<file path="src/rtl/snn_pkg.sv">
// snn_pkg: definitions shared across the SNN readout blocks.
//   decoder_state_t : spike_rate_decoder FSM states
//   V_WIDTH         : membrane-potential width used across the SNN fabric
package snn_pkg;

    typedef enum logic [1:0] {
        IDLE  = 2'd0,
        COUNT = 2'd1,
        SCAN  = 2'd2,
        HOLD  = 2'd3
    } decoder_state_t;

    localparam int V_WIDTH = 16;

endpackage

</file>
<file path="src/rtl/spike_counter.sv">
// spike_counter: saturating up-counter for one output neuron.
//   clk   : clock, rising edge
//   rst_n : synchronous active-low reset, clears count
//   clr   : synchronous clear, takes priority over inc
//   inc   : add one this cycle (held at all-ones once reached)
//   count : current count
module spike_counter #(
    parameter int W = 9
) (
    input  logic         clk,
    input  logic         rst_n,
    input  logic         clr,
    input  logic         inc,
    output logic [W-1:0] count
);

    always_ff @(posedge clk) begin
        if (!rst_n || clr)
            count <= '0;
        else if (inc && (count != {W{1'b1}}))
            count <= count + 1'b1;
    end

endmodule

</file>
<file path="src/rtl/spike_rate_decoder.sv">
// spike_rate_decoder: counts output-layer spikes over WINDOW cycles, then
// scans the counts one neuron per cycle for the argmax and presents the
// result on a valid/ready handshake.
//   clk, rst_n    : clock (rising edge), synchronous active-low reset
//   start         : begin a window (sampled only in IDLE)
//   spikes_in     : one spike bit per neuron for the current cycle
//   busy          : high while counting or scanning
//   result_valid  : result held and offered to the consumer
//   result_ready  : consumer accepts the result
//   winner_idx    : index of the highest count (lowest index on ties)
//   winner_count  : count of the winner
//   tie           : another neuron matched a non-zero winner_count
//   no_spike      : all counts were zero
//   count_sel     : debug readback select
//   count_out     : live count of neuron count_sel (0 if out of range)
module spike_rate_decoder
    import snn_pkg::*;
#(
    parameter int NUM_NEURONS = 10,
    parameter int WINDOW      = 256,
    localparam int CNT_W      = $clog2(WINDOW + 1),
    localparam int IDX_W      = $clog2(NUM_NEURONS)
) (
    input  logic                   clk,
    input  logic                   rst_n,
    input  logic                   start,
    input  logic [NUM_NEURONS-1:0] spikes_in,
    output logic                   busy,
    output logic                   result_valid,
    input  logic                   result_ready,
    output logic [IDX_W-1:0]       winner_idx,
    output logic [CNT_W-1:0]       winner_count,
    output logic                   tie,
    output logic                   no_spike,
    input  logic [IDX_W-1:0]       count_sel,
    output logic [CNT_W-1:0]       count_out
);

    decoder_state_t state, state_nx;

    logic [NUM_NEURONS-1:0][CNT_W-1:0] counts;
    logic [NUM_NEURONS-1:0]            cnt_inc;
    logic                              cnt_clr;

    logic [CNT_W-1:0] win_cnt;
    logic [IDX_W-1:0] scan_idx;

    logic             win_last;
    logic             scan_last;
    logic [CNT_W-1:0] scan_cur;
    logic [IDX_W-1:0] idx_nx;
    logic [CNT_W-1:0] max_nx;
    logic             tie_nx;

    // ---------------- per-neuron counters ----------------
    assign cnt_clr = (state == IDLE) && start;

    genvar g;
    generate
        for (g = 0; g < NUM_NEURONS; g++) begin : g_cnt
            assign cnt_inc[g] = (state == COUNT) && spikes_in[g];

            spike_counter #(.W(CNT_W)) u_cnt (
                .clk   (clk),
                .rst_n (rst_n),
                .clr   (cnt_clr),
                .inc   (cnt_inc[g]),
                .count (counts[g])
            );
        end
    endgenerate

    // ---------------- FSM ----------------
    assign win_last  = (win_cnt == CNT_W'(WINDOW - 1));
    assign scan_last = (scan_idx == IDX_W'(NUM_NEURONS - 1));

    always_ff @(posedge clk) begin
        if (!rst_n)
            state <= IDLE;
        else
            state <= state_nx;
    end

    always_comb begin
        state_nx     = state;
        busy         = 1'b0;
        result_valid = 1'b0;
        case (state)
            IDLE:  if (start) state_nx = COUNT;
            COUNT: begin
                busy = 1'b1;
                if (win_last) state_nx = SCAN;
            end
            SCAN: begin
                busy = 1'b1;
                if (scan_last) state_nx = HOLD;
            end
            HOLD: begin
                result_valid = 1'b1;
                if (result_ready) state_nx = IDLE;
            end
            default: state_nx = IDLE;
        endcase
    end

    // ---------------- argmax step ----------------
    // Mux by compare loop so no index ever runs past NUM_NEURONS-1 when
    // NUM_NEURONS is not a power of two.
    always_comb begin
        scan_cur  = '0;
        count_out = '0;
        for (int i = 0; i < NUM_NEURONS; i++) begin
            if (scan_idx == IDX_W'(i))  scan_cur  = counts[i];
            if (count_sel == IDX_W'(i)) count_out = counts[i];
        end
    end

    // Neuron 0 seeds the running max; afterwards only a strictly greater
    // count displaces it, so the lowest index keeps a tie.
    always_comb begin
        idx_nx = winner_idx;
        max_nx = winner_count;
        tie_nx = tie;
        if (scan_idx == '0) begin
            idx_nx = '0;
            max_nx = scan_cur;
            tie_nx = 1'b0;
        end else if (scan_cur > winner_count) begin
            idx_nx = scan_idx;
            max_nx = scan_cur;
            tie_nx = 1'b0;
        end else if ((scan_cur == winner_count) && (winner_count != '0)) begin
            tie_nx = 1'b1;
        end
    end

    // ---------------- datapath registers ----------------
    always_ff @(posedge clk) begin
        if (!rst_n) begin
            win_cnt      <= '0;
            scan_idx     <= '0;
            winner_idx   <= '0;
            winner_count <= '0;
            tie          <= 1'b0;
            no_spike     <= 1'b0;
        end else begin
            case (state)
                IDLE: begin
                    if (start) begin
                        win_cnt  <= '0;
                        scan_idx <= '0;
                    end
                end
                COUNT: begin
                    win_cnt <= win_cnt + 1'b1;
                end
                SCAN: begin
                    winner_idx   <= idx_nx;
                    winner_count <= max_nx;
                    tie          <= tie_nx;
                    if (scan_last) begin
                        scan_idx <= '0;
                        // a zero max means no index ever displaced 0 and no
                        // tie was flagged, so idx=0/tie=0 already hold
                        no_spike <= (max_nx == '0);
                    end else begin
                        scan_idx <= scan_idx + 1'b1;
                    end
                end
                default: ;
            endcase
        end
    end

endmodule

</file>
<file path="config.mk">
export PLATFORM = ihp-sg13g2
export DESIGN_NAME = spike_rate_decoder
export DESIGN_NICKNAME = d
export VERILOG_FILES = /design/src/rtl/snn_pkg.sv /design/src/rtl/spike_counter.sv /design/src/rtl/spike_rate_decoder.sv
export SDC_FILE = /design/constraint.sdc
export NUM_CORES = 1
export LEC_CHECK = 0
export BUFFER_PORTS_ARGS = -buffer_cell sg13g2_buf_2
export CORE_MARGIN = 25
export CORE_UTILIZATION = 37
export CTS_CLUSTER_SIZE = 5
export DETAILED_ROUTE_END_ITERATION = 8
export GPL_TIMING_DRIVEN = 0
export SYNTH_ARGS = -nofsm -noshare
export SYNTH_HDL_FRONTEND = slang
export SYNTH_HIERARCHICAL = 1
export SYNTH_SLANG_ARGS = --single-unit
</file>
<file path="constraint.sdc">
create_clock -name clk -period 4.8 [get_ports clk]
set_input_delay 0 -clock clk [delete_from_list [all_inputs] [get_ports clk]]
set_output_delay 0 -clock clk [all_outputs]
set_load 0.02 [all_outputs]
</file>
Yosys cells after proc, flatten, opt, wreduce, memory -nomap -nowiden
Index checks and enable logic that the tools add are counted.
{ "word_totals": {"register_bits": 120, "input_bits": 18, "wordCells": 146} }
{ "classes": {"addsub": 12, "magnitude_cmp": 1, "n_eq_ne": 37, "muxes": 39, "reduce_logical": 40} }
{ "ops": {"columns": ["operator", "n"], "rows": [
  ["$mux W9", 23],
  ["$add A9 B1 Y9 const B", 11],
  ["$ne A9 B9 Y1 const B", 10],
  ["$eq A4 B3 Y1 const B", 8],
  ["$logic_and A1 B1 Y1", 22],
  ["$pmux W9 S2", 1],
  ["$eq A4 B2 Y1 const B", 4],
  ["$eq A4 B4 Y1 const B", 4],
  ["$mux W4", 4],
  ["$reduce_and A2 Y1", 5],
  ["$eq A9 B8 Y1 const B", 1],
  ["$eq A9 B9 Y1", 1],
  ["$gt A9 B9 Y1", 1],
  ["$logic_not A9 Y1", 1],
  ["$reduce_bool A9 Y1", 1],
  ["$eq A4 B1 Y1 const B", 2],
  ["$logic_not A4 Y1", 2],
  ["$mux W2", 4],
  ["$ne A2 B2 Y1 const B", 4],
  ["$pmux W2 S4", 1],
  ["$pmux W4 S2", 1],
  ["$reduce_bool A2 Y1", 3],
  ["$mux W1", 5],
  ["$add A4 B1 Y4 const B", 1],
  ["other kinds (8)", 9]
]} }

Logic depth before layout (Yosys ltp)
Gate-level depths: netlist (run 1).
{ "logic_depth": {"ltp_word": 16, "mapped_depth": 17} }

Modules after synthesis
Netlist (run 1), hierarchy kept.
{ "modules_own_cells": {"columns": ["module", "n_inst", "cells_per_inst", "area_per_inst_um2"], "rows": [
  ["spike_counter", 10, 52, 876.4],
  ["spike_rate_decoder", 1, 559, 7002.4]
]} }

Least setup slack after synthesis (run 1)
OpenSTA, ideal clock, no wires.
{ "synth_path": {"path_kind": "register to register", "startpoint": "register scan_idx[0]", "endpoint": "register no_spike", "arrival_time_ns": 1.961, "t_required_ns": 4.683, "slack_ns": 2.722, "stages_incl_launch_ff": 15, "n_path_buf": 3, "cell_sequence": "dfrbpq_1 -> buf_16 -> and2_1 -> buf_4 -> and2_2 -> a221oi_1 -> nand3_1 -> a221oi_1 -> o21ai_1 -> a221oi_1 -> buf_4 -> mux2_1 -> mux2_1 -> nor4_2 -> a21o_1"} }
{ "synth_via": {"elab_chain_cells": 15, "elab_cells_between_ends": 25} }
{ "synth_lines": {"columns": ["element", "line_no", "source"], "rows": [
  ["from (decl)", "spike_rate_decoder.sv:46", "logic [IDX_W-1:0] scan_idx;"],
  ["from (signal assigned)", "spike_rate_decoder.sv:167", "scan_idx <= scan_idx + 1'b1;"],
  ["$logic_not A4 Y1", "spike_rate_decoder.sv:113, spike_rate_decoder.sv:124", null],
  ["$mux W9 (10 in series)", "spike_rate_decoder.sv:113", "if (scan_idx == IDX_W'(i)) scan_cur = counts[i];"],
  ["$gt A9 B9 Y1", "spike_rate_decoder.sv:128", "end else if (scan_cur > winner_count) begin"],
  ["$mux W9", "spike_rate_decoder.sv:128", null],
  ["$mux W9", "spike_rate_decoder.sv:124", "if (scan_idx == '0) begin"],
  ["$logic_not A9 Y1", "spike_rate_decoder.sv:165", "no_spike <= (max_nx == '0);"],
  ["to (signal assigned)", "spike_rate_decoder.sv:165", null],
  ["to (decl)", "spike_rate_decoder.sv:34", "output logic no_spike,"]
]} }
Parallel ways exist; a longest one is shown, timed or not.
A chain may end at the register's enable or synchronous reset.

Worst setup path in the final report (run 1)
{ "layout_path": {"startpoint": "register scan_idx[1]", "endpoint": "register no_spike"} }
The elaborated chain is that of the path after synthesis.

==> results of run 1 <==
-- through the flow --
step / util (%) / instance area [um^2] / power, mW / hold WS, ns / cells
after detailed placement: 41.1 / 17300 / 1.47 / 0.214 / 1274
after global placement: 40.3 / 16900 / 1.47 / 0.208 / 1228
after floorplan: - / 16600 / 1.44 / 0.129 / 1188
after CTS: 45.2 / 19000 / 2.88 / 0.159 / 1343
final: 45.2 / 19000 / 2.88 / 0.150 / 1343
after global routing: 45.2 / 19000 / 2.96 / 0.177 / 1343
-- metal layers --
layer	up-vias	track usage [%]	part of all wire, %
Metal5	-	0.0211	0.47
Metal4	29	0.397	7.6
Metal3	450	13.1	45
Metal2	4236	19.8	47
Metal1	4465	-	-
-- cell families (layout without fill, tap and decap cells) --
family / Yosys count / after routing
xor gates and xnor gates: 6 / 6
buffers and inverters: 112 / 267
muxes: 63 / 63
AOI/OAI and AO/OA: 273 / 273
DFF: 120 / 120
other: 11 / 120
and+or+nand+nor: 494 / 494
-- final cells by class --
class,instances,area [um^2]
Inverter,54,294
Clock buffer,49,1500
Tie cell,120,871
Timing Repair Buffer,98,893
Buffer,58,724
Sequential cell,120,5880
Clock inverter,8,43.5
Fill cell,2551,23000
Multi-Input combinational cell,836,8790
-- worst max-delay path, delay by kind of cell (launching register included) --
kind | cells | cell delay [ns]
AO/OA/AOI/OAI | 5 | 0.79
buffers and inverters | 9 | 1.37
AND/OR/NAND/NOR | 5 | 0.54
flip-flops | 1 | 0.20
-- worst paths after layout --
kind / start / endpoint / slack [ns] / cells after the start
worst max-delay path: scan_idx[1]$_SDFFE_PN0P_ / no_spike$_SDFFE_PN0P_ / 1.80 / 19
worst min-delay path: rst_n / g_cnt[9].u_cnt/count[8]$_SDFFE_PP0P_ / 0.15 / 4
worst max register to register: scan_idx[1]$_SDFFE_PN0P_ / no_spike$_SDFFE_PN0P_ / 1.80 / 19
worst min register to register: winner_idx[2]$_SDFFE_PN0P_ / winner_idx[2]$_SDFFE_PN0P_ / 0.30 / 2
-- report_power, final --
group	switching, mW	internal (mW)
Combinational	0.0662	0.0352
Sequential	0.00735	1.36
Clock	0.412	0.992
-- synth_stat cells (all sizes together) --
| library cell | number | area [um^2] |
|---|---|---|
| xnor2 | 6 | 87.1 |
| nor4 | 20 | 229 |
| nor2b | 26 | 236 |
| dfrbpq | 120 | 5880 |
| a21o | 10 | 127 |
| nand2b | 15 | 136 |
| and3 | 16 | 203 |
| mux4 | 8 | 305 |
| nand3 | 85 | 771 |
| and4 | 51 | 740 |
| inv | 54 | 294 |
| a221oi | 14 | 203 |
| and2 | 57 | 537 |
| nor2 | 68 | 501 |
| nand2 | 60 | 435 |
| a22oi | 32 | 347 |
| or4 | 1 | 14.5 |
| nor3 | 51 | 463 |
| nand4 | 25 | 272 |
| buf | 58 | 724 |
| o21ai | 84 | 762 |
| mux2 | 55 | 998 |
| nand3b | 11 | 140 |
| or2 | 7 | 63.5 |
| tiehi | 11 | 79.8 |
| or3 | 1 | 12.7 |
| a21oi | 133 | 1210 |
-- state kept, by name (all words and copies together) (netlist names) --
signal,cells
scan_idx,4
g_cnt.u_cnt/count,90
win_cnt,9
state,2
winner_count,9
winner_idx,4
tie,1
no_spike,1
==> results_dict.tcl, run 1 <==
set metrics [dict create \
    violations "max-fanout violations" \
    drt_iter0_markers 935 \
    path_cells "buf_4 > buf_1 > buf_2 > buf_1 > buf_2 > buf_1 > nand3_1 > a21oi_1 > nor4_1 > a221oi_1 > o21ai_1 > a221oi_1 > buf_4 > buf_8 > buf_1 > and3_1 > nor3_1 > nor4_2 > a21o_1" \
    rsz0062_at_grt "no" \
    path_common_cell "buf_1" \
    cp_data_required_time_ns 5.05 \
    layout_min_cycle_time_ns 3.00 \
    start_util_pct 37.5 \
    crit_path_end_kind "flop" \
    routed_wl_um 40400 \
    overflow 0 \
    place_ws_ns 1.92 \
    tap_cells 0 \
    nets 1355 \
    clock_skew_ns 0.0148 \
    drive_gt1_share_pct 9.61 \
    worst_slack_ns 1.80 \
    numClockSinks 120 \
    grt_usage_pct 8.16 \
    dieWidth_um 256 \
    routedWlPerCell_um 30.1 \
    gp_congestion 0.519 \
    status "finished, violations left" \
    cts_resized 0 \
    htreeDepth 5 \
    synth-simple-area-share_pct 30.2 \
    synth.distinct_cells 34 \
    vdd_drop_max_v 0.00466 \
    crit_type "flop to flop" \
    wl_metal2_um 19100 \
    cts_tree "built" \
    port_buffers 40 \
    antennaDiodeCount 0 \
    tns_ns 0 \
    finalSetupViolations 0 \
    maxSlewHeadroom_pct 85.1 \
    wl_metal4_um 3070 \
    syn-instance-count 1079 \
    hold_path.class "primary input to flop" \
    dr_wl_metal3_um 18100 \
    finalCritPeriodShare_pct 62.5 \
    clockBufferDepth 3 \
    numCtsBuffers 49 \
    path_clk_slew_ns 0.03 \
    p_leak_nw 1530 \
    core-area_mm2 0.0420 \
    grt_pass1_wl_um 61700 \
    cts_root_buffer "buf_8" \
    synth.cell_area_mm2 0.0158 \
    post-cts-setup-buffer-count 0 \
    drv_fanout 1 \
    crit_path_max_incr_delay_ns 0.22 \
    hold_buffers 12 \
    drc 0 \
    synth.mux.area_fraction_pct 8.26 \
    clk_latency_ns 0.38 \
    cp_slowest_cell "a221oi_1" \
    antenna_found_initial 0 \
    synthXorXnorAreaFrac_pct 0.552 \
    synth_warnings 13 \
    grt_pass1_vias 8760 \
    timing.fmax_mhz 334 \
    power.density_mw_per_mm2 151 \
    crit_path_start_kind "flop" \
    place_hpwl_um 31300 \
    dr.pass1.iters 5 \
    final_cell_mix "a21oi_1 (133), dfrbpq_1 (120), tiehi (120), nand3_1 (85), o21ai_1 (84)" \
    layout_commonest_cell "a21oi_1" \
    viasPerCell 6.84 \
    ys_ff_latch 120 \
    tightest_slew_ns 0.374 \
    ant_nets 0 \
    grt_max_degree 17 \
    vias 9180 \
    hold_viol 0 \
    syn_to_final_growth_pct 20.5 \
    fp-row-count 54 \
    die_area_mm2 0.0658 \
    crit_fanout 8 \
    slew_violations 0 \
    drv_cap 0 \
    synth_compound_area_share_pct 16.8 \
    avgSynthCellArea_um2 14.6 \
    synth_comb_area_leader "simple AND/OR/NAND/NOR gates" \
    cp.arrival_ns 3.25 \
    seq_area_frac_synth_pct 37.3 \
    num_io_pins 44 \
    die_y_um 256 \
]
Power figures use the tool's default switching activity.
==> run 2, diff against run 1 <==
==> constraint.sdc (replaced) <==
create_clock -name clk -period 2.6 [get_ports clk]
set_input_delay 0 -clock clk [delete_from_list [all_inputs] [get_ports clk]]
set_output_delay 0 -clock clk [all_outputs]
set_load 0.02 [all_outputs]
==> results_dict.tcl, run 2 (same netlist as run 1, synthesis figures left out) <==
set metrics [dict create \
    drc 0 \
    grt_usage_pct 8.21 \
    die_y_um 256 \
    tap_cells 0 \
    p_leak_nw 1520 \
    ant_nets 0 \
    path_cells "buf_4 > buf_8 > buf_2 > buf_8 > and2_1 > a22oi_1 > o21ai_1 > nor2_1 > a221oi_1 > o21ai_1 > a221oi_1 > buf_4 > mux2_1 > mux2_1 > nor4_2 > a21o_1" \
    antennaDiodeCount 0 \
    layout_min_cycle_time_ns 2.61 \
    whs_ns 0.179 \
    crit_path_start_kind "flop" \
    numClockSinks 120 \
    finalCritPeriodShare_pct 100 \
    port_buffers 40 \
    routedWlPerCell_um 30.1 \
    grtUsagemetal4_pct 0.417 \
    drive_gt1_share_pct 11.6 \
    tns_ns -0.00596 \
    core-area_mm2 0.0420 \
    place_hpwl_um 31300 \
    cp_slowest_cell "o21ai_1" \
    layout_commonest_cell "a21oi_1" \
    htreeDepth 5 \
    power_mw 5.31 \
    grt-busiest-layer "Metal2" \
    grt_pass1_wl_um 62100 \
    path_clk_slew_ns 0.03 \
    cp.arrival_ns 2.86 \
    hold_viol 0 \
    hold_start "rst_n" \
    start_util_pct 37.5 \
    top_register "g_cnt.u_cnt/count" \
    grt_use_metal3_pct 13.1 \
    largest_reg_flops 90 \
    viasPerCell 6.88 \
    drv_fanout 1 \
    timing.fmax_mhz 384 \
    drt_iter0_markers 1020 \
    gp_congestion 0.519 \
    tightest_slew_ns 0.378 \
    grt_max_degree 17 \
    crit_type "flop to flop" \
    overflow 0 \
    cp_data_required_time_ns 2.85 \
    routed_wl_um 41000 \
    clockBufferDepth 3 \
    path_buf_inv 5 \
    critPathTopFamily "compound AO/OA/AOI/OAI gates" \
    crit_path_end_kind "flop" \
    place_ws_ns -0.278 \
    grt_pass1_vias 8794 \
    vdd_drop_max_v 0.00860 \
    cts_tree "built" \
    slew_violations 0 \
    final_cell_mix "a21oi_1 (132), tiehi (120), dfrbpq_1 (118), nand3_1 (85), o21ai_1 (84)" \
    violations "max-fanout violations, negative setup slack" \
    startpoint "scan_idx[1]$_SDFFE_PN0P_" \
    syn_to_final_growth_pct 23.3 \
    nets 1374 \
    fillers 2530 \
    dr.pass1.iters 5 \
    final_cell_area_mm2 0.0194 \
    crit_path_max_incr_delay_ns 0.24 \
    drv_cap 0 \
    dieWidth_um 256 \
    crit_fanout 8 \
    grt_util_metal2_pct 20.0 \
    placed_area_mm2 0.0173 \
    power.density_mw_per_mm2 273 \
    antenna_found_initial 0 \
    hold_path.class "primary input to flop" \
    cts_root_buffer "buf_8" \
    clock_skew_ns 0.0122 \
    status "finished, violations left" \
    clk_latency_ns 0.38 \
    top_regs "g_cnt.u_cnt/count (90), win_cnt (9), winner_count (9)" \
    vias 9377 \
    maxSlewHeadroom_pct 84.9 \
    num_io_pins 44 \
    fp-row-count 54 \
    numCtsBuffers 49 \
    finalSetupViolations 1 \
    die_area_mm2 0.0658 \
    worst_slack_ns -0.00596 \
    r2r-start "scan_idx[1]$_SDFFE_PN0P_" \
]
==> run 2: changes by cell type in the layout (fill, tap and decap cells not counted), sizes merged <==
cell,change
buf,+19
==> run 2: power breakdown <==
part           total (mW)  switching, mW  internal (mW)
clock                2.59          0.755           1.83
combinational       0.191          0.124         0.0662
sequential           2.53         0.0138           2.52
==> run 2: final timing paths <==
check        cells past startpoint                                   end  slack (ns)
min reg2reg                      2            winner_idx[2]$_SDFFE_PN0P_        0.30
max                             16                 no_spike$_SDFFE_PN0P_      -0.006
max reg2reg                     16                 no_spike$_SDFFE_PN0P_      -0.006
min                              4  g_cnt[9].u_cnt/count[8]$_SDFFE_PP0P_        0.18
==> run 2: timing repair <==
action                                 CTS  global route
pin swaps                                5            17
gates resized for setup                 15            35
hold buffers                            12             0
setup buffers                            5            16
endpoints found under the hold margin   16             0
setup endpoints to repair               12            12
==> run 2: cell type report <==
class | count | area [um^2] | share of cell area (%)
clock inverters | 8 | 43.5 | 0.224
repair buffers | 119 | 1200 | 6.19
multi-input cells | 836 | 8870 | 45.6
plain buffers | 56 | 773 | 3.98
flip-flops and latches | 120 | 5880 | 30.3
clock buffers | 49 | 1500 | 7.74
tie cells | 120 | 871 | 4.48
inverters | 54 | 294 | 1.51
==> run 2: tightest hold or removal path: stages <==
cell and delay [ns]:
buf_2 0.06, buf_1 0.21, nand2b_1 0.19, a21oi_1 0.05
==> run 2: through the flow <==
step,utilization [%],instances
global placement,40.3,1228
detailed placement,41.1,1274
finish,46.2,1362
CTS,45.4,1348
global route,46.2,1362
floorplan,-,1188
==> run 2: per-layer routing <==
metal / wire (um) / vias to the layer above
Metal1: - / 4508
Metal2: 19400 / 4309
Metal3: 18000 / 507
Metal4: 3290 / 53
Metal5: 287 / -
==> run 3, diff against run 2 <==
--- a/config.mk
+++ b/config.mk
@@ -13,5 +13,4 @@
 export GPL_TIMING_DRIVEN = 0
 export SYNTH_ARGS = -nofsm -noshare
 export SYNTH_HDL_FRONTEND = slang
-export SYNTH_HIERARCHICAL = 1
 export SYNTH_SLANG_ARGS = --single-unit
==> results_dict.tcl, run 3 <==
set metrics [dict create \
    status "finished, violations left" \
    violations "max-fanout violations" \
    crit_path_start_kind "flop" \
    startpoint "scan_idx[1]$_SDFFE_PN0P_" \
    crit_type "flop to flop" \
    cts_root_buffer "buf_8" \
    ant_nets 0 \
    drt_iter0_markers 732 \
    cp_slowest_cell "dfrbpq_1" \
    tightest_slew_ns 0.306 \
    finalSetupViolations 0 \
    fp-row-count 53 \
    die_y_um 254 \
    ff2ff_path_depth 19 \
    clock_skew_ns 0.0249 \
    synth_top_area_cell "dfrbpq_1" \
    layout_min_cycle_time_ns 2.55 \
    drive_gt1_share_pct 10.7 \
    crit_fanout 8 \
    path_cells "buf_16 > buf_4 > buf_4 > buf_4 > buf_8 > buf_4 > a221oi_1 > nor3_2 > nor3_2 > a221oi_1 > nand4_1 > or4_1 > buf_4 > nand3_1 > buf_4 > buf_1 > mux2_1 > nand4_1 > o21ai_1" \
    layout_commonest_cell "nor2_1" \
    fillers 2476 \
    largest_reg_flops 90 \
    synth.cell_area_mm2 0.0154 \
    cp_num_cells 19 \
    placed_cells 1291 \
    num_io_pins 44 \
    cts_tree "built" \
    whs_ns 0.0168 \
    vdd_drop_max_v 0.00591 \
    synth.area.top_cells "dfrbpq_1 (38%), nor2_1 (7.2%), buf_1 (4.3%), nand3_1 (4.2%), mux2_1 (4.1%)" \
    tap_cells 0 \
    dieWidth_um 254 \
    path_buf_inv 9 \
    path_clk_slew_ns 0.02 \
    synth_ff_type "dfrbpq_1" \
    drv_cap 0 \
    synth_commonest_cells "nor2_1 (152), dfrbpq_1 (120), buf_1 (92), nand2_1 (75), nand3_1 (71)" \
    hold_path.class "primary input to flop" \
    hold_start "spikes_in[2]" \
    synth_top_area_share_pct 38.3 \
    grt_pass1_wl_um 59900 \
    htreeDepth 5 \
    top_regs "g_cnt.u_cnt.count (90), win_cnt (9), winner_count (9)" \
    cp.arrival_ns 2.80 \
    maxSlewHeadroom_pct 87.8 \
    drc 0 \
    synth_warnings 1 \
    multi_input_area_mm2 0.00825 \
    worstHoldPathCells 5 \
    vias 8547 \
    final_cell_mix "nor2_1 (150), buf_1 (139), tiehi (120), dfrbpq_1 (119), nand2_1 (74)" \
    clockBufferDepth 3 \
    r2r-start "scan_idx[1]$_SDFFE_PN0P_" \
    crit_path_end_kind "flop" \
    numClockSinks 120 \
    overflow 0 \
    syn-instance-count 1081 \
    place_hpwl_um 31800 \
    grt_max_degree 17 \
    critPathTopFamily "buffers and inverters" \
    timing.fmax_mhz 393 \
    port_buffers 40 \
    antennaDiodeCount 0 \
    slew_violations 0 \
    regArea_mm2 0.00588 \
    syn_to_final_growth_pct 23.8 \
    ys_ff_latch 120 \
    grt_usage_pct 8.22 \
    antenna_found_initial 0 \
    die_area_mm2 0.0644 \
    finalCritPeriodShare_pct 98.0 \
    routedWlPerCell_um 29.6 \
    dr.pass1.iters 5 \
    numCtsBuffers 49 \
    start_util_pct 37.8 \
    top_register "g_cnt.u_cnt.count" \
    crit_path_max_incr_delay_ns 0.21 \
    seq_area_frac_synth_pct 38.3 \
    core-area_mm2 0.0407 \
    avgSynthCellArea_um2 14.2 \
    hold_viol 0 \
    synth.distinct_cells 36 \
    clk_latency_ns 0.39 \
    path_common_cell "buf_4" \
    p_leak_nw 1450 \
    gp_congestion 0.545 \
    viasPerCell 6.20 \
    power.density_mw_per_mm2 279 \
    nets 1390 \
    synth.most_common_cell "nor2_1" \
    drv_fanout 1 \
    cp_data_required_time_ns 2.85 \
    routed_wl_um 40800 \
    grt_pass1_vias 8178 \
    fin_cells 1378 \
]
## run 3: worst min-delay path, cell delays in order
cell     delay (ns)
buf_2          0.07
and3_1         0.07
buf_1          0.09
o21ai_1        0.09
nor2_1         0.03
## run 3: kinds of logic (layout without fill, tap and decap cells)
kind of cell	Yosys count	after routing	share of synthesized area [%]
multiplexers	36	36	4.26
flip-flops	120	120	38.3
XOR/XNOR	71	71	6.71
AO/OA/AOI/OAI	189	189	12.6
AND/OR/NAND/NOR	519	519	29.9
buffers and inverters	145	323	8.21
other	1	120	0.0473
## run 3: per-stage QoR
stage	power [mW]	util, %	instance area (um^2)	worst slack (ns)	setup TNS (ns)
floorplan	2.66	-	16200	0.562	0
global placement	2.71	40.8	16600	0.218	0
detailed placement	2.73	41.7	17000	-0.424	-4.35
CTS	5.33	46.2	18800	0.00227	0
global route	5.47	46.7	19000	-0.0101	-0.0147
finish	5.31	46.7	19000	0.0531	0
## run 3: final cells by class
cell class / count / area share [%]
inverter: 32 / 0.916
buffer: 113 / 5.87
sequential: 120 / 30.9
timing repair buffer: 121 / 6.17
multi-input combinational: 815 / 43.4
tie: 120 / 4.58
clock buffer: 49 / 7.91
clock inverter: 8 / 0.229
## run 3: repair_timing
action                                 CTS  global route
setup endpoints to repair               14            31
hold buffers                            12             0
endpoints found under the hold margin   33             0
gates resized for setup                 14            28
pin swaps                                6            12
setup buffers                            8            10
## run 3: routing by layer
metal	wire, um	part of all wire, %	global-route usage, %	vias to the layer above
Metal2	19000	47	19.7	3817
Metal5	129	0.32	0	-
Metal3	18100	44	13.3	453
Metal4	3500	8.6	0.575	17
Metal1	-	-	-	4260
## run 3: final timing paths
check | end | slack, ns
worst max register to register | no_spike$_SDFFE_PN0P_ | 0.05
worst min register to register | no_spike$_SDFFE_PN0P_ | 0.30
worst max-delay path | no_spike$_SDFFE_PN0P_ | 0.05
worst min-delay path | g_cnt[2].u_cnt.count[7]$_SDFFE_PP0P_ | 0.02
## run 3: power breakdown
part	internal, mW	switching, mW
Clock	1.83	0.748
Combinational	0.0686	0.143
Sequential	2.52	0.00337
Total	4.42	0.894
